===== config.mk =====
export PLATFORM = ihp-sg13g2
export DESIGN_NAME = digit_serial_adder
export DESIGN_NICKNAME = d
export VERILOG_FILES = /design/src/rtl/adder_pkg.sv /design/src/rtl/digit_adder.sv /design/src/rtl/digit_serial_adder.sv
export SDC_FILE = /design/constraint.sdc
export NUM_CORES = 1
export LEC_CHECK = 0
export BUFFER_PORTS_ARGS = -buffer_cell sg13g2_buf_4
export CAP_MARGIN = 30
export CORE_ASPECT_RATIO = 2
export CORE_MARGIN = 18
export CORE_UTILIZATION = 25
export CTS_CLUSTER_SIZE = 7
export DETAILED_ROUTE_END_ITERATION = 12
export PLACE_DENSITY_LB_ADDON = 0.08
export SYNTH_ARGS = -nofsm -noshare
export SYNTH_HDL_FRONTEND = slang
export SYNTH_SLANG_ARGS = --single-unit

===== constraint.sdc =====
create_clock -name clk -period 1.2 [get_ports clk]
set_clock_uncertainty 0.15 [all_clocks]
set_input_delay 0.24 -clock clk [delete_from_list [all_inputs] [get_ports clk]]
set_output_delay 0.24 -clock clk [all_outputs]
set_load 0.01 [all_outputs]

===== src/rtl/adder_pkg.sv =====
// Shared types and elaboration helpers for the digit-serial adder.
package adder_pkg;

    typedef enum logic [1:0] {
        IDLE,
        RUN,
        DONE
    } state_t;

    function automatic bit params_ok(int w, int d);
        return (d >= 1) && (d <= w) && ((w % d) == 0);
    endfunction

endpackage


===== src/rtl/digit_adder.sv =====
// Combinational DIGIT-bit adder slice; cmsb is the carry into the top bit.
module digit_adder #(
    parameter int DIGIT = 4
) (
    input  logic [DIGIT-1:0] x,
    input  logic [DIGIT-1:0] y,
    input  logic             cin,
    output logic [DIGIT-1:0] s,
    output logic             cout,
    output logic             cmsb
);

    logic [DIGIT:0] full;

    assign full = {1'b0, x} + {1'b0, y} + {{DIGIT{1'b0}}, cin};
    assign s    = full[DIGIT-1:0];
    assign cout = full[DIGIT];

    generate
        if (DIGIT == 1) begin : g_one
            assign cmsb = cin;
        end else begin : g_low
            // Sum of the lower bits only; its top bit is the MSB carry-in.
            logic [DIGIT-1:0] low;
            assign low  = {1'b0, x[DIGIT-2:0]} + {1'b0, y[DIGIT-2:0]}
                        + {{(DIGIT-1){1'b0}}, cin};
            assign cmsb = low[DIGIT-1];
        end
    endgenerate

endmodule


===== src/rtl/digit_serial_adder.sv =====
// Digit-serial add/subtract: one DIGIT-bit slice reused over WIDTH/DIGIT cycles.
module digit_serial_adder
    import adder_pkg::*;
#(
    parameter int WIDTH = 16,
    parameter int DIGIT = 4
) (
    input  logic             clk,
    input  logic             rstN,
    input  logic             in_valid,
    output logic             in_ready,
    input  logic [WIDTH-1:0] a,
    input  logic [WIDTH-1:0] b,
    input  logic             ci,
    input  logic             sub,
    output logic             out_valid,
    input  logic             out_ready,
    output logic [WIDTH-1:0] sum,
    output logic             co,
    output logic             ovf
);

    localparam int NDIG = WIDTH / DIGIT;
    localparam int CW   = (NDIG > 1) ? $clog2(NDIG) : 1;

    generate
        if (!params_ok(WIDTH, DIGIT)) begin : g_bad_params
            $fatal(1, "digit_serial_adder: WIDTH must be a multiple of DIGIT");
        end
    endgenerate

    state_t           state_q, state_d;
    logic [WIDTH-1:0] a_q, a_d;
    logic [WIDTH-1:0] b_q, b_d;
    logic [WIDTH-1:0] sum_q, sum_d;
    logic             carry_q, carry_d;
    logic             co_q, co_d;
    logic             ovf_q, ovf_d;
    logic [CW-1:0]    cnt_q, cnt_d;

    logic [DIGIT-1:0] slice_s;
    logic             slice_cout;
    logic             slice_cmsb;
    logic [WIDTH-1:0] s_ext;

    digit_adder #(
        .DIGIT(DIGIT)
    ) u_slice (
        .x   (a_q[DIGIT-1:0]),
        .y   (b_q[DIGIT-1:0]),
        .cin (carry_q),
        .s   (slice_s),
        .cout(slice_cout),
        .cmsb(slice_cmsb)
    );

    assign s_ext = WIDTH'(slice_s);

    always_comb begin
        state_d   = state_q;
        a_d       = a_q;
        b_d       = b_q;
        sum_d     = sum_q;
        carry_d   = carry_q;
        co_d      = co_q;
        ovf_d     = ovf_q;
        cnt_d     = cnt_q;
        in_ready  = 1'b0;
        out_valid = 1'b0;
        unique case (state_q)
            IDLE: begin
                in_ready = 1'b1;
                if (in_valid) begin
                    a_d     = a;
                    b_d     = b ^ {WIDTH{sub}};
                    carry_d = ci ^ sub;
                    cnt_d   = '0;
                    state_d = RUN;
                end
            end
            RUN: begin
                a_d     = a_q >> DIGIT;
                b_d     = b_q >> DIGIT;
                // Result digits enter at the MSB so the LSB digit lands last at bit 0.
                sum_d   = (sum_q >> DIGIT) | (s_ext << (WIDTH - DIGIT));
                carry_d = slice_cout;
                cnt_d   = cnt_q + CW'(1);
                if (cnt_q == CW'(NDIG - 1)) begin
                    co_d    = slice_cout;
                    ovf_d   = slice_cmsb ^ slice_cout;
                    cnt_d   = '0;
                    state_d = DONE;
                end
            end
            DONE: begin
                out_valid = 1'b1;
                if (out_ready) begin
                    state_d = IDLE;
                end
            end
            default: state_d = IDLE;
        endcase
    end

    always_ff @(posedge clk) begin
        if (!rstN) begin
            state_q <= IDLE;
            a_q     <= '0;
            b_q     <= '0;
            sum_q   <= '0;
            carry_q <= 1'b0;
            co_q    <= 1'b0;
            ovf_q   <= 1'b0;
            cnt_q   <= '0;
        end else begin
            state_q <= state_d;
            a_q     <= a_d;
            b_q     <= b_d;
            sum_q   <= sum_d;
            carry_q <= carry_d;
            co_q    <= co_d;
            ovf_q   <= ovf_d;
            cnt_q   <= cnt_d;
        end
    end

    assign sum = sum_q;
    assign co  = co_q;
    assign ovf = ovf_q;

endmodule


===== ihp-sg13g2_excerpts/config.mk =====
# From ihp-sg13g2/config.mk (excerpt)
# The design's config.mk overrides what is set with ?=.
export DONT_USE_CELLS += \
sg13g2_lgcp_1 \
sg13g2_sighold \
sg13g2_slgcp_1 \
sg13g2_dfrbp_2
export IO_PLACER_V ?= Metal2
export IO_PLACER_H ?= Metal3
export CORE_MARGIN ?= 17.5
export PLACE_DENSITY ?= 0.65
export MIN_ROUTING_LAYER    ?= Metal2
export MAX_ROUTING_LAYER    ?= Metal5

===== ihp-sg13g2_excerpts/tech.lef =====
# From ihp-sg13g2/lef/sg13g2_tech.lef (excerpt)
LAYER Metal1
  TYPE ROUTING ;
  DIRECTION HORIZONTAL ;
  PITCH 0.42 ;
  WIDTH 0.16 ;
END Metal1
LAYER Metal2
  TYPE ROUTING ;
  DIRECTION VERTICAL ;
  PITCH 0.48 ;
  WIDTH 0.20 ;
END Metal2
LAYER Metal3
  TYPE ROUTING ;
  DIRECTION HORIZONTAL ;
  PITCH 0.42 ;
  WIDTH 0.20 ;
END Metal3
LAYER Metal4
  TYPE ROUTING ;
  DIRECTION VERTICAL ;
  PITCH 0.48 ;
  WIDTH 0.20 ;
END Metal4
LAYER Metal5
  TYPE ROUTING ;
  DIRECTION HORIZONTAL ;
  PITCH 0.42 ;
  WIDTH 0.20 ;
END Metal5
# From ihp-sg13g2/lef/sg13g2_stdcell.lef (excerpt)
SITE CoreSite
  CLASS CORE ;
  SIZE 0.48 BY 3.78 ;
END CoreSite

===== ihp-sg13g2_excerpts/setRC.tcl =====
# From ihp-sg13g2/setRC.tcl (excerpt)
# Resistance in kohm and capacitance in pF, per um of wire. Final timing uses extracted values instead.
set_layer_rc -layer Metal2 -resistance 2.53519E-03 -capacitance 1.69121E-04
set_layer_rc -layer Metal3 -resistance 1.54329E-03 -capacitance 1.82832E-04
set_layer_rc -layer Metal4 -resistance 6.31424E-04 -capacitance 1.66454E-04
set_layer_rc -layer Metal5 -resistance 6.84051E-04 -capacitance 8.57431E-05
set_wire_rc -signal -resistance 2.07259E-03 -capacitance 1.73072E-04
set_wire_rc -clock -resistance 2.48603E-03 -capacitance 1.44812E-04

===== ihp-sg13g2_excerpts/cells.lib =====
/* Parts of the Liberty data used for synthesis and timing (excerpt, values as in the source). It
   holds, for a selection of cell families, the type with the most total area after synthesis of run
   1. Some cells of the worst setup path after synthesis of run 1 are included. Some of that path's
   arcs have their delay table, with only the index points near the path's slews and loads. The
   other tables are samples, cut to their first index points. Other cells, attributes and tables are
   omitted. */
/* ihp-sg13g2/lib/sg13g2_stdcell_typ_1p20V_25C.lib */
library (sg13g2_stdcell_typ_1p20V_25C) {
  delay_model : table_lookup;
  capacitive_load_unit (1,pf);
  leakage_power_unit : "1pW";
  time_unit : "1ns";
  voltage_unit : "1V";
  nom_temperature : 25;
  nom_voltage : 1.2;
  operating_conditions (sg13g2_stdcell_typ_1p20V_25C) {
    process : 1;
    temperature : 25;
    voltage : 1.2;
  }
  power_lut_template (POWER_7x7ds1) {
    variable_1 : input_transition_time;
    variable_2 : total_output_net_capacitance;
  }
  lu_table_template (TIMING_DELAY_7x7ds1) {
    variable_1 : input_net_transition;
    variable_2 : total_output_net_capacitance;
  }
  power_lut_template (passive_POWER_7x1ds1) {
    variable_1 : input_transition_time;
  }
  cell (sg13g2_a21oi_1) {
    area : 9.072;
    cell_leakage_power : 114.477;
    pin (Y) {
      direction : "output";
      function : "!((A1*A2)+B1)";
      internal_power () {
        related_pin : "B1";
        rise_power (POWER_7x7ds1) {
          index_1 ("0.0186, 0.0966");
          index_2 ("0.001, 0.0234, 0.039");
          values ( \
            "0.00220478, 0.00264468, 0.0026041", \
            "0.00214634, 0.00240001, 0.00244723" \
          );
        }
      }
    }
    pin (A1) {
      direction : "input";
      capacitance : 0.00301392;
    }
    pin (A2) {
      direction : "input";
      capacitance : 0.00304949;
    }
    pin (B1) {
      direction : "input";
      capacitance : 0.00287829;
    }
  }
  cell (sg13g2_and2_2) {
    area : 10.8864;
    pin (X) {
      direction : "output";
      function : "(A*B)";
      timing () {
        related_pin : "B";
        timing_sense : positive_unate;
        timing_type : combinational;
        cell_fall (TIMING_DELAY_7x7ds1) {
          index_1 ("0.0186, 0.0966");
          index_2 ("0.001, 0.0468");
          values ( \
            "0.074497, 0.139171", \
            "0.114146, 0.179688" \
          );
        }
      }
    }
    pin (A) {
      direction : "input";
      capacitance : 0.00253864;
    }
    pin (B) {
      direction : "input";
      capacitance : 0.00255322;
    }
  }
  cell (sg13g2_and4_1) {
    area : 14.5152;
    pin (X) {
      direction : "output";
      function : "(A*B*C*D)";
      timing () {
        related_pin : "C";
        timing_sense : positive_unate;
        timing_type : combinational;
        cell_rise (TIMING_DELAY_7x7ds1) {
          index_1 ("0.0966, 0.174, 0.3294");
          index_2 ("0.001, 0.0234");
          values ( \
            "0.163985, 0.247489", \
            "0.185561, 0.270213", \
            "0.219531, 0.307341" \
          );
        }
      }
    }
    pin (A) {
      direction : "input";
      capacitance : 0.00236977;
    }
    pin (B) {
      direction : "input";
      capacitance : 0.00249579;
    }
    pin (C) {
      direction : "input";
      capacitance : 0.00249119;
    }
    pin (D) {
      direction : "input";
      capacitance : 0.00249915;
    }
  }
  cell (sg13g2_buf_8) {
    area : 23.5872;
    pin (X) {
      direction : "output";
      function : "A";
      timing () {
        related_pin : "A";
        timing_sense : positive_unate;
        timing_type : combinational;
        cell_fall (TIMING_DELAY_7x7ds1) {
          index_1 ("0.0186, 0.0966");
          index_2 ("0.001, 0.1872");
          values ( \
            "0.0630408, 0.128584", \
            "0.100198, 0.166951" \
          );
        }
      }
    }
    pin (A) {
      direction : "input";
      capacitance : 0.00856578;
    }
  }
  cell (sg13g2_dfrbpq_1) {
    area : 48.9888;
    cell_leakage_power : 510.516;
    pin (Q) {
      direction : "output";
      function : "IQ";
      timing () {
        related_pin : "CLK";
        timing_sense : non_unate;
        timing_type : rising_edge;
        cell_fall (TIMING_DELAY_7x7ds1) {
          index_1 ("0.0186, 0.0966");
          index_2 ("0.001, 0.0234");
          values ( \
            "0.154285, 0.209118", \
            "0.191894, 0.246853" \
          );
        }
      }
    }
    pin (CLK) {
      direction : "input";
      capacitance : 0.00276968;
      internal_power () {
        rise_power (passive_POWER_7x1ds1) {
          index_1 ("0.0186, 0.0966");
          values ( \
            "0.0110468, 0.0106605" \
          );
        }
      }
    }
    pin (D) {
      direction : "input";
      capacitance : 0.00141962;
    }
    pin (RESET_B) {
      direction : "input";
      capacitance : 0.00508666;
    }
    ff (IQ,IQN) {
      clear : "RESET_B'";
      clocked_on : "CLK";
      next_state : "D";
    }
  }
  cell (sg13g2_nand2_1) {
    area : 7.2576;
    cell_leakage_power : 81.2456;
    pin (Y) {
      direction : "output";
      function : "!(A*B)";
    }
    pin (A) {
      direction : "input";
      capacitance : 0.00288593;
    }
    pin (B) {
      direction : "input";
      capacitance : 0.00297812;
    }
  }
  cell (sg13g2_nor2_1) {
    area : 7.2576;
    cell_leakage_power : 82.9235;
    pin (Y) {
      direction : "output";
      function : "!(A+B)";
    }
    pin (A) {
      direction : "input";
      capacitance : 0.00304068;
    }
    pin (B) {
      direction : "input";
      capacitance : 0.00291906;
    }
  }
  cell (sg13g2_nor3_2) {
    area : 16.3296;
    pin (Y) {
      direction : "output";
      function : "!(A+B+C)";
      timing () {
        related_pin : "B";
        timing_sense : negative_unate;
        timing_type : combinational;
        cell_fall (TIMING_DELAY_7x7ds1) {
          index_1 ("0.0186, 0.0966");
          index_2 ("0.001, 0.0468, 0.078");
          values ( \
            "0.0259962, 0.0790378, 0.113762", \
            "0.0530125, 0.125909, 0.163097" \
          );
        }
      }
    }
    pin (A) {
      direction : "input";
      capacitance : 0.00575969;
    }
    pin (B) {
      direction : "input";
      capacitance : 0.0057518;
    }
    pin (C) {
      direction : "input";
      capacitance : 0.00557185;
    }
  }
  cell (sg13g2_o21ai_1) {
    area : 9.072;
    pin (Y) {
      direction : "output";
      function : "!((A1+A2)*B1)";
      timing () {
        related_pin : "A2";
        timing_sense : negative_unate;
        timing_type : combinational;
        cell_rise (TIMING_DELAY_7x7ds1) {
          index_1 ("0.0186, 0.0966");
          index_2 ("0.001, 0.0234, 0.039");
          values ( \
            "0.0584838, 0.216364, 0.323736", \
            "0.0878974, 0.251992, 0.359716" \
          );
        }
      }
    }
    pin (A1) {
      direction : "input";
      capacitance : 0.00337155;
    }
    pin (A2) {
      direction : "input";
      capacitance : 0.0033406;
    }
    pin (B1) {
      direction : "input";
      capacitance : 0.00320963;
    }
  }
  cell (sg13g2_or2_1) {
    area : 9.072;
    pin (X) {
      direction : "output";
      function : "(A+B)";
      timing () {
        related_pin : "B";
        timing_sense : positive_unate;
        timing_type : combinational;
        cell_fall (TIMING_DELAY_7x7ds1) {
          index_1 ("0.0186, 0.0966");
          index_2 ("0.001, 0.0234");
          values ( \
            "0.0860163, 0.150795", \
            "0.117977, 0.183621" \
          );
        }
      }
    }
    pin (A) {
      direction : "input";
      capacitance : 0.00246875;
    }
    pin (B) {
      direction : "input";
      capacitance : 0.00229712;
    }
  }
  cell (sg13g2_xor2_1) {
    area : 14.5152;
    cell_leakage_power : 184.817;
    pin (X) {
      direction : "output";
      function : "(A^B)";
    }
    pin (A) {
      direction : "input";
      capacitance : 0.00574527;
    }
    pin (B) {
      direction : "input";
      capacitance : 0.00513561;
    }
  }
}

# ---- Cells and area after synthesis of run 1, for the excerpt's cell types
# cell_type count area_um2
set synth_cell_usage {}
lappend synth_cell_usage {dfrbpq_1 55 2694.4}
lappend synth_cell_usage {a21oi_1 59 535.2}
lappend synth_cell_usage {nand2_1 69 500.8}
lappend synth_cell_usage {xor2_1 18 261.3}
lappend synth_cell_usage {nor2_1 31 225.0}
lappend synth_cell_usage {o21ai_1 12 108.9}
lappend synth_cell_usage {buf_8 4 94.3}
lappend synth_cell_usage {nor3_2 3 49.0}
lappend synth_cell_usage {or2_1 4 36.3}
lappend synth_cell_usage {and4_1 1 14.5}
lappend synth_cell_usage {and2_2 1 10.9}
lappend synth_cell_usage {{other types (18)} 68 692.3}
lappend synth_cell_usage {total 325 5222.9}

# ---- Worst setup path after synthesis of run 1, arc by arc
# No wires, ideal clock.
dict set report synth_launch {
  path_kind {reg-to-reg}
  launch_clock_arrival_ns 0.0000
}
# cell_type arc edges input_slew_ns output_load_pF cell_delay_ns
set synth_path_arcs {}
lappend synth_path_arcs {dfrbpq_1 {CLK to Q} {rise to fall} 0.0000 0.0134 0.1758}
lappend synth_path_arcs {and2_2 {B to X} {fall to fall} 0.0502 0.0084 0.1011}
lappend synth_path_arcs {buf_8 {A to X} {fall to fall} 0.0298 0.0285 0.0781}
lappend synth_path_arcs {or2_1 {B to X} {fall to fall} 0.0266 0.0032 0.0955}
lappend synth_path_arcs {o21ai_1 {A2 to Y} {fall to rise} 0.0285 0.0085 0.1152}
lappend synth_path_arcs {and4_1 {C to X} {rise to rise} 0.1210 0.0058 0.1886}
lappend synth_path_arcs {nor3_2 {B to Y} {rise to fall} 0.0504 0.0014 0.0376}
dict set report synth_capture {
  arrival_ns 0.7919
  required_time_ns 0.9287
  setup_slack_ns 0.1368
}

==> results of run 1 <==
==> sequential cells by signal, indices dropped and copies added, names as in the netlist <==
name and count:
co 1, ovf 1, b_q 16, state_q 2, carry_q 1, sum 16, a_q 16, cnt_q 2
==> cell usage after synthesis, types with 2 or more instances <==
cell type / count / area share (%)
nor2_1: 31 / 4.3
xnor2_1: 5 / 1.4
o21ai_1: 12 / 2.1
buf_8: 4 / 1.8
nand2b_1: 3 / 0.52
nor3_2: 3 / 0.94
buf_2: 7 / 1.2
or2_1: 4 / 0.69
a21oi_1: 59 / 10
xor2_1: 18 / 5.0
a22oi_1: 21 / 4.4
nand3_1: 2 / 0.35
inv_1: 4 / 0.42
nor3_1: 4 / 0.69
buf_1: 10 / 1.4
dfrbpq_1: 55 / 52
buf_4: 3 / 0.83
nand2_1: 69 / 9.6
==> layout by cell type, fill, tap and decap left out, types with 2 or more instances in the layout <==
master    Yosys  final
nand2_1      69     69
buf_4         3     62
a21oi_1      59     58
tiehi         1     55
dfrbpq_1     55     47
nor2_1       31     30
buf_1        10     30
a22oi_1      21     21
xor2_1       18     18
buf_8         4     17
buf_2         7     13
o21ai_1      12     12
dfrbpq_2      0      8
inv_1         4      5
xnor2_1       5      5
or2_1         4      4
nor3_1        4      4
nand2b_1      3      3
nor3_2        3      3
a21oi_2       1      2
nand3_1       2      2
==> worst paths after layout <==
path | to | cells past startpoint | from | slack (ps)
worst max-delay path | sum[15] | 6 | b_q[1] | 70
worst min-delay path | a_q[15] | 3 | a[15] | 90
worst max register to register | sum[15] | 6 | b_q[1] | 70
worst min register to register | b_q[10] | 2 | b_q[14] | 140
==> metrics by stage <==
| step | setup TNS, ps | hold WS (ps) | std cells |
|---|---|---|---|
| after floorplan | 0 | 124 | 379 |
| after global placement | -3.23 | 130 | 467 |
| after detailed placement | -15.3 | 133 | 467 |
| after CTS | 0 | 77.5 | 478 |
| after global routing | -15.1 | 80.9 | 479 |
| final | 0 | 91.5 | 479 |
==> metal layers <==
| layer | vias up | wire length (um) | part of all wire (%) |
|---|---|---|---|
| Metal4 | 0 | 44 | 0.38 |
| Metal2 | 1055 | 7030 | 61 |
| Metal5 | - | 0 | 0 |
| Metal3 | 4 | 4500 | 39 |
| Metal1 | 1401 | - | - |
==> report_power, final <==
group          switching, mW  total, mW  internal [mW]
registers             0.0473       2.65           2.61
logic                  0.252      0.509          0.258
clock network          0.454       1.01          0.555
==> cell families (layout without fill, tap and decap cells) <==
kind of cell,after synthesis,count (layout),synth area share [%]
and+or+nand+nor,123,123,18.7
DFF,55,55,51.6
buffers and inverters,28,128,5.66
AOI/OAI and AO/OA,95,95,17.5
xor gates and xnor gates,23,23,6.39
other,1,55,0.139
==> cell type report <==
type | count | area [um2] | area share, %
clock inverters | 1 | 5.44 | 0.0772
multi-input cells | 241 | 2240 | 31.7
tie cells | 55 | 399 | 5.66
repair buffers | 114 | 1470 | 20.8
inverters | 4 | 21.8 | 0.309
clock buffers | 9 | 212 | 3.01
flip-flops and latches | 55 | 2710 | 38.4
==> tightest hold or removal path: cells and delay by family <==
kind	cells	cell delay, ps
AO/OA/AOI/OAI	1	60
buffers and inverters	1	60
AND/OR/NAND/NOR	1	40
==> timing repair <==
action / 4_1_cts / 5_1_grt
setup buffers: 1 / 1
endpoints found under the setup margin: 3 / 13
hold buffers: 0 / 0
resized for setup: 1 / 9
pin swaps: 1 / 5
==> impl_metrics.env, run 1 <==
export IMPL_outcome="complete, no violations"
export IMPL_cts_root_buf="buf_8"
export IMPL_h_tree_depth=3
export IMPL_initial_utilization_pct=25.6
export IMPL_worst_slew_pin_slew_ps=184
export IMPL_grt_max_degree=9
export IMPL_antenna_diode_count=0
export IMPL_gr_usage_metal2_pct=14.2
export IMPL_worst_endpoint_arrival_ps=1040
export IMPL_cellLeakagePower_nw=862
export IMPL_synthDistinctLibCells=29
export IMPL_most_used_routing_layer_in_global_routing="Metal2"
export IMPL_placement_rows=53
export IMPL_num_nets_final=518
export IMPL_detail_route_vias_per_cell=5.14
export IMPL_buffer_and_inverter_count_on_the_worst_path=1
export IMPL_worstSetupEndpointType="register"
export IMPL_timing_setup_critical_path_class="register to register"
export IMPL_die_x_um=138
export IMPL_floorplan_die_area_um2=33200
export IMPL_critPathTopFamily="simple AND/OR/NAND/NOR gates"
export IMPL_period_share_pct=94.3
export IMPL_fillcell_total=1379
export IMPL_rsz0062_at_grt="yes"
export IMPL_global_route_usage_total_pct=4.98
export IMPL_avgSynthCellArea_um2=16.1
export IMPL_max_fanout_violation_count=0
export IMPL_worst_endpoint_required_ps=1110
export IMPL_number_of_drc_violations_after_detailed_routing=0
export IMPL_grt_first_pass_wirelength_um=17900
export IMPL_tritoncts_buffer_count=9
export IMPL_synth_cells=325
export IMPL_seq_area_frac_synth_pct=51.6
export IMPL_slew_headroom_pct=92.6
export IMPL_drive_above_1_share_pct=23.0
export IMPL_synth_warnings=1
export IMPL_fin_crit_ps=1130
export IMPL_route_vias_total=2460
export IMPL_crit_chain="and2_2, buf_1, or2_1, o21ai_1, and4_1, nor3_2"
export IMPL_cts_path_max_buffers=2
export IMPL_cts_tree="done"
export IMPL_drv_slew=0
export IMPL_total_power_mw=4.17
export IMPL_setup_violations_final=0
export IMPL_worst_vdd_drop_uv=5520
export IMPL_dp_final_hpwl_um=9450
export IMPL_post_place_ws_ps=-12.3
export IMPL_yosys_register_bits=55
export IMPL_p_per_area_nw_per_um2=592
export IMPL_grt_use_metal4_pct=0
export IMPL_number_of_antenna_violations_at_the_first_check_in_global_routing=0
export IMPL_drt_iter0_markers=89
export IMPL_dieHeight_um=240
export IMPL_count_of_tritonroute_iterations_in_the_first_routing_pass=4
export IMPL_primary_flip_flop_cell_chosen_by_synthesis_mapping="dfrbpq_1"
export IMPL_post_dp_cell_area_um2=6790
export IMPL_hold_class="input port to register"
export IMPL_via_count_of_the_first_global_routing_pass=2566
export IMPL_max_cap_viol_count=0
export IMPL_timing_fmax_mhz=884
export IMPL_fin_area_um2=7050
export IMPL_n_tap_cell=0
export IMPL_timing_critical_path_slowest_cell_delay_ps=200
export IMPL_clk_insertion_delay_late_ps=180
export IMPL_cts_sinks=55
export IMPL_final_design_utilization_pct=34.6
export IMPL_io_buffer_count=57
export IMPL_areaGrowthSynthToFinish_pct=35.0
export IMPL_final_critical_path_setup_slack_ps=68.3
export IMPL_floorplan_core_area_um2=20400
export IMPL_path_clk_slew_ps=30
export IMPL_routedWlPerCell_um=24.2
export IMPL_wirelength_um=11600
export IMPL_post_synth_instance_area_um2=5220
export IMPL_gp_routability_congestion=0.489
export IMPL_report_final_hold_viol_count=0
export IMPL_grt_use_metal3_pct=6.72
export IMPL_grt_ovfl_total=0
export IMPL_crit_slowest_cell="and4_1"
export IMPL_num_io_pins=58
export IMPL_setup_worst_path_start_class="register"
export IMPL_critical_path_max_fanout=6
export IMPL_final_antenna_net_count=0
No activity file was read; power rests on OpenSTA's default activity.
==> run 2: changes to the inputs <==
Settings changed: REMOVE_ABC_BUFFERS set to 1.
==> run 2 against run 1 <==
Net effect:
- flip-flop and latch count did not move
- cell count shrank 1.3%
- sequential share of layout area up 0.30 points
- first-iteration DRC count is 29% lower
- critical path type unchanged
- critical endpoint is now carry_q
- highest routed layer unchanged
==> impl_metrics.env, run 2 (synthesized netlist as in run 1, its figures left out) <==
export IMPL_layout_cells_non_filler=473
export IMPL_worst_vdd_drop_uv=7490
export IMPL_report_final_hold_viol_count=0
export IMPL_global_route_usage_total_pct=4.70
export IMPL_antenna_diode_count=0
export IMPL_gp_routability_congestion=0.478
export IMPL_register_to_register_setup_slack_ps=90
export IMPL_cts_path_max_buffers=2
export IMPL_power_switching_fraction_pct=17.8
export IMPL_tritoncts_buffer_count=9
export IMPL_placed_cells=461
export IMPL_mostFrequentLayoutCells="nand2_1, buf_4, a21oi_1"
export IMPL_path_clk_slew_ps=30
export IMPL_die_x_um=138
export IMPL_grt_first_pass_wirelength_um=17100
export IMPL_number_of_antenna_violations_at_the_first_check_in_global_routing=0
export IMPL_number_of_drc_violations_after_detailed_routing=0
export IMPL_areaGrowthSynthToFinish_pct=33.5
export IMPL_n_tap_cell=0
export IMPL_worst_endpoint_arrival_ps=1000
export IMPL_power_switching_uw=740
export IMPL_count_of_tritonroute_iterations_in_the_first_routing_pass=4
export IMPL_power_clock_fraction_pct=24.1
export IMPL_worstSetupEndpointType="register"
export IMPL_critPathTopFamily="simple AND/OR/NAND/NOR gates"
export IMPL_fin_crit_ps=1110
export IMPL_layout_commonest_cell="nand2_1"
export IMPL_initial_utilization_pct=25.6
export IMPL_share_seq_of_total_power_pct=63.8
export IMPL_timing_fmax_mhz=900
export IMPL_floorplan_core_area_um2=20400
export IMPL_detail_route_vias_per_cell=5.08
export IMPL_critical_path_max_fanout=3
export IMPL_dp_final_hpwl_um=8830
export IMPL_grt_max_degree=9
export IMPL_clk_insertion_delay_late_ps=180
export IMPL_drive_above_1_share_pct=21.6
export IMPL_combinationalPowerShare_pct=12.1
export IMPL_max_cap_viol_count=0
export IMPL_cellLeakagePower_nw=864
export IMPL_p_per_area_nw_per_um2=596
export IMPL_crit_chain="nor2_1, or3_1, o21ai_1, nand4_1, a221oi_1"
export IMPL_num_nets_final=512
export IMPL_timing_setup_critical_path_class="register to register"
export IMPL_floorplan_die_area_um2=33200
export IMPL_timing_critical_path_slowest_cell_delay_ps=220
export IMPL_cts_root_buf="buf_8"
export IMPL_num_io_pins=58
export IMPL_io_buffer_count=57
export IMPL_max_fanout_violation_count=0
export IMPL_worst_endpoint_required_ps=1090
export IMPL_worst_slew_pin_slew_ps=181
export IMPL_slew_headroom_pct=92.8
export IMPL_cts_sinks=55
export IMPL_crit_slowest_cell="dfrbpq_1"
export IMPL_dieHeight_um=240
export IMPL_final_hold_worst_slack_ps=83.5
export IMPL_rsz0062_at_grt="no"
export IMPL_hold_class="input port to register"
export IMPL_h_tree_depth=3
export IMPL_setup_worst_path_start_class="register"
export IMPL_cellInternalPower_mw=3.42
export IMPL_grt_ovfl_total=0
export IMPL_final_design_utilization_pct=34.2
export IMPL_placement_rows=53
export IMPL_final_antenna_net_count=0
export IMPL_period_share_pct=92.6
export IMPL_total_power_mw=4.16
export IMPL_route_vias_total=2403
export IMPL_cts_tree="done"
export IMPL_buffer_and_inverter_count_on_the_worst_path=0
export IMPL_setup_violations_final=0
export IMPL_via_count_of_the_first_global_routing_pass=2601
export IMPL_wirelength_um=10900
export IMPL_routedWlPerCell_um=23.1
export IMPL_drt_iter0_markers=63
export IMPL_drv_slew=0
export IMPL_outcome="complete, no violations"
==> run 2: cell types whose count changed in the layout (fill, tap and decap cells not counted), sizes merged <==
cell	previous run	this run
buf	123	117
==> run 2: repair_timing <==
item	in CTS	in global routing
gates cloned	0	0
hold buffers	0	0
setup buffers	0	2
resized for setup	1	7
pin swaps	0	4
endpoints found under the setup margin	1	12
==> run 2: cell type report <==
class                           instances  area, um2
Fill cell                            1385      13400
Sequential cell                        55       2700
Multi-Input combinational cell        241       2230
Timing Repair Buffer                  108       1400
Tie cell                               55        399
Clock buffer                            9        212
Inverter                                4       21.8
Clock inverter                          1       5.44
==> run 2: through the flow <==
step | area (um2) | TNS [ps] | setup slack (ps)
2_1_floorplan | 5340 | -24720 | -735
3_5_place_dp | 6720 | 0 | 3.94
3_3_place_gp | 6720 | 0 | 7.11
6_report | 6970 | 0 | 88.7
4_1_cts | 6940 | 0 | 36.5
5_1_grt | 6970 | 0 | 1.15
==> run 2: power by group through the flow <==
stage                     combinational, mW  sequential, mW  clock, mW
after floorplan                       0.237            2.66          0
after global placement                0.504            2.67          0
after detailed placement              0.506            2.67          0
after CTS                             0.508            2.65       1.05
after global routing                  0.565            2.66       1.11
final                                 0.504            2.65       1.00
==> run 2: tightest hold or removal path, stage by stage <==
cell	delay, ps
buf_4	70
o21ai_1	40
a21oi_1	30
==> run 2: final timing paths <==
kind / to / from / cells after the start
worst max-delay path: carry_q / a_q[0] / 5
worst min-delay path: co / rstN / 3
worst max register to register: carry_q / a_q[0] / 5
worst min register to register: b_q[8] / b_q[12] / 2
==> run 2: routing by layer <==
layer	GRT usage [%]	vias to the layer above	wire, um
Metal1	-	1386	-
Metal3	6.69	10	4320
Metal4	0	0	32
Metal2	12.9	1007	6570
Metal5	0	-	0
==> run 3: changes to the inputs <==
Settings changed: PLACE_DENSITY_LB_ADDON 0.08 to not set.
==> run 3 against run 2 <==
Net effect:
- design area grew 0.23%
- flip-flop and latch count unchanged
- routed wire length is 0.35% higher
- count of clock-buffer cells in the layout unchanged
- highest routed layer unchanged
- global-route usage about the same
- die area did not move
- setup slack worse by 35 ps
- non-clock buffer count up 1
- critical path depth stayed put
- largest cell class unchanged
- largest power group unchanged
- utilization is 0.080 points higher
==> impl_metrics.env, run 3 (synthesized netlist as in run 1, its figures left out) <==
export IMPL_antenna_diode_count=0
export IMPL_floorplan_die_area_um2=33200
export IMPL_fin_area_um2=6990
export IMPL_worst_slew_pin_slew_ps=183
export IMPL_worstSetupEndpointType="register"
export IMPL_routedWlPerCell_um=23.1
export IMPL_metal4WireLength_um=91
export IMPL_layout_commonest_cell="nand2_1"
export IMPL_final_antenna_net_count=0
export IMPL_setup_worst_path_start_class="register"
export IMPL_number_of_antenna_violations_at_the_first_check_in_global_routing=0
export IMPL_report_final_hold_viol_count=0
export IMPL_cts_hold_buf=0
export IMPL_post_dp_cell_area_um2=6680
export IMPL_tritoncts_buffer_count=9
export IMPL_wirelength_um=11000
export IMPL_drt_iter0_markers=112
export IMPL_mostFrequentLayoutCells="nand2_1, buf_4, a21oi_1"
export IMPL_count_of_tritonroute_iterations_in_the_first_routing_pass=4
export IMPL_max_cap_viol_count=0
export IMPL_num_nets_final=513
export IMPL_highest_signal_layer="Metal4"
export IMPL_worst_endpoint_required_ps=1070
export IMPL_grt_ovfl_total=0
export IMPL_p_per_area_nw_per_um2=596
export IMPL_cts_tree="done"
export IMPL_grt_max_degree=9
export IMPL_cts_path_max_buffers=2
export IMPL_areaGrowthSynthToFinish_pct=33.8
export IMPL_h_tree_depth=3
export IMPL_fin_crit_ps=1150
export IMPL_setup_violations_final=0
export IMPL_dieHeight_um=240
export IMPL_initial_utilization_pct=25.6
export IMPL_route_vias_total=2540
export IMPL_clk_insertion_delay_late_ps=180
export IMPL_cts_sinks=55
export IMPL_die_x_um=138
export IMPL_final_hold_worst_slack_ps=88.8
export IMPL_cellLeakagePower_nw=867
export IMPL_drive_above_1_share_pct=21.7
export IMPL_timing_setup_critical_path_class="register to register"
export IMPL_gp_routability_congestion=0.499
export IMPL_slew_headroom_pct=92.7
export IMPL_cts_root_buf="buf_8"
export IMPL_detail_route_vias_per_cell=5.36
export IMPL_hold_class="input port to register"
export IMPL_metal3WireLength_um=4550
export IMPL_via_count_of_the_first_global_routing_pass=2717
export IMPL_global_route_usage_total_pct=4.69
export IMPL_outcome="complete, no violations"
export IMPL_placement_rows=53
export IMPL_number_of_drc_violations_after_detailed_routing=0
export IMPL_timing_fmax_mhz=873
export IMPL_io_buffer_count=57
export IMPL_critical_path_max_fanout=4
export IMPL_max_fanout_violation_count=0
export IMPL_n_tap_cell=0
export IMPL_grt_first_pass_wirelength_um=17300
export IMPL_num_io_pins=58
export IMPL_drt_metal2_wl_um=6310
export IMPL_rsz0062_at_grt="yes"
export IMPL_drv_slew=0
export IMPL_worst_endpoint_arrival_ps=1020
export IMPL_dp_final_hpwl_um=8920
export IMPL_period_share_pct=95.5
export IMPL_worst_vdd_drop_uv=5580
export IMPL_path_clk_slew_ps=30
export IMPL_floorplan_core_area_um2=20400
run 3: cell types whose count changed in the layout (fill, tap and decap cells not counted), sizes merged:
| cell | delta |
|---|---|
| buf | +1 |
run 3: worst paths after layout:
| path | startpoint | slack (ps) | end | depth (start not counted) |
|---|---|---|---|---|
| setup / recovery | a_q[0] | 50 | carry_q | 5 |
| hold / removal | a[13] | 90 | a_q[13] | 3 |
| setup reg to reg | a_q[0] | 50 | carry_q | 5 |
| hold reg to reg | b_q[13] | 150 | b_q[9] | 2 |
run 3: metrics by stage:
stage,setup slack (ps),cells,utilization [%],power (mW),setup TNS (ps)
finish,53.9,474,34.3,4.17,0
global route,-48.0,474,34.3,4.32,-48.0
detailed placement,8.54,456,32.8,3.17,0
CTS,21.5,466,33.9,4.19,0
floorplan,-735,355,-,2.90,-24720
global placement,51.0,456,32.8,3.15,0
run 3: repair_timing:
item	in CTS	in global routing
endpoints found under the setup margin	1	17
resized for setup	1	10
setup buffers	0	8
pin swaps	0	4
run 3: final cells by class:
class                      count  area, um2
clock buffer                   9        212
sequential                    55       2700
fill                        1376      13400
clock inverter                 1       5.44
tie                           55        399
timing repair buffer         109       1410
inverter                       4       21.8
multi-input combinational    241       2240
run 3: per-layer routing:
metal	global-route usage [%]	vias up
Metal1	-	1395
Metal3	6.90	26
Metal2	12.6	1119
Metal5	0	-
Metal4	0	0
run 3: where the power goes:
| group | switching, mW | internal [mW] | total [mW] |
|---|---|---|---|
| sequential | 0.0496 | 2.60 | 2.65 |
| clock | 0.450 | 0.555 | 1.01 |
| combinational | 0.251 | 0.257 | 0.508 |
| total | 0.751 | 3.42 | 4.17 |
run 3: worst max-delay path: stages, from the launching register on:
cell and delay, ps:
dfrbpq_2 210, a21oi_2 80, or3_1 150, o21ai_1 50, nand4_1 140, a221oi_1 200
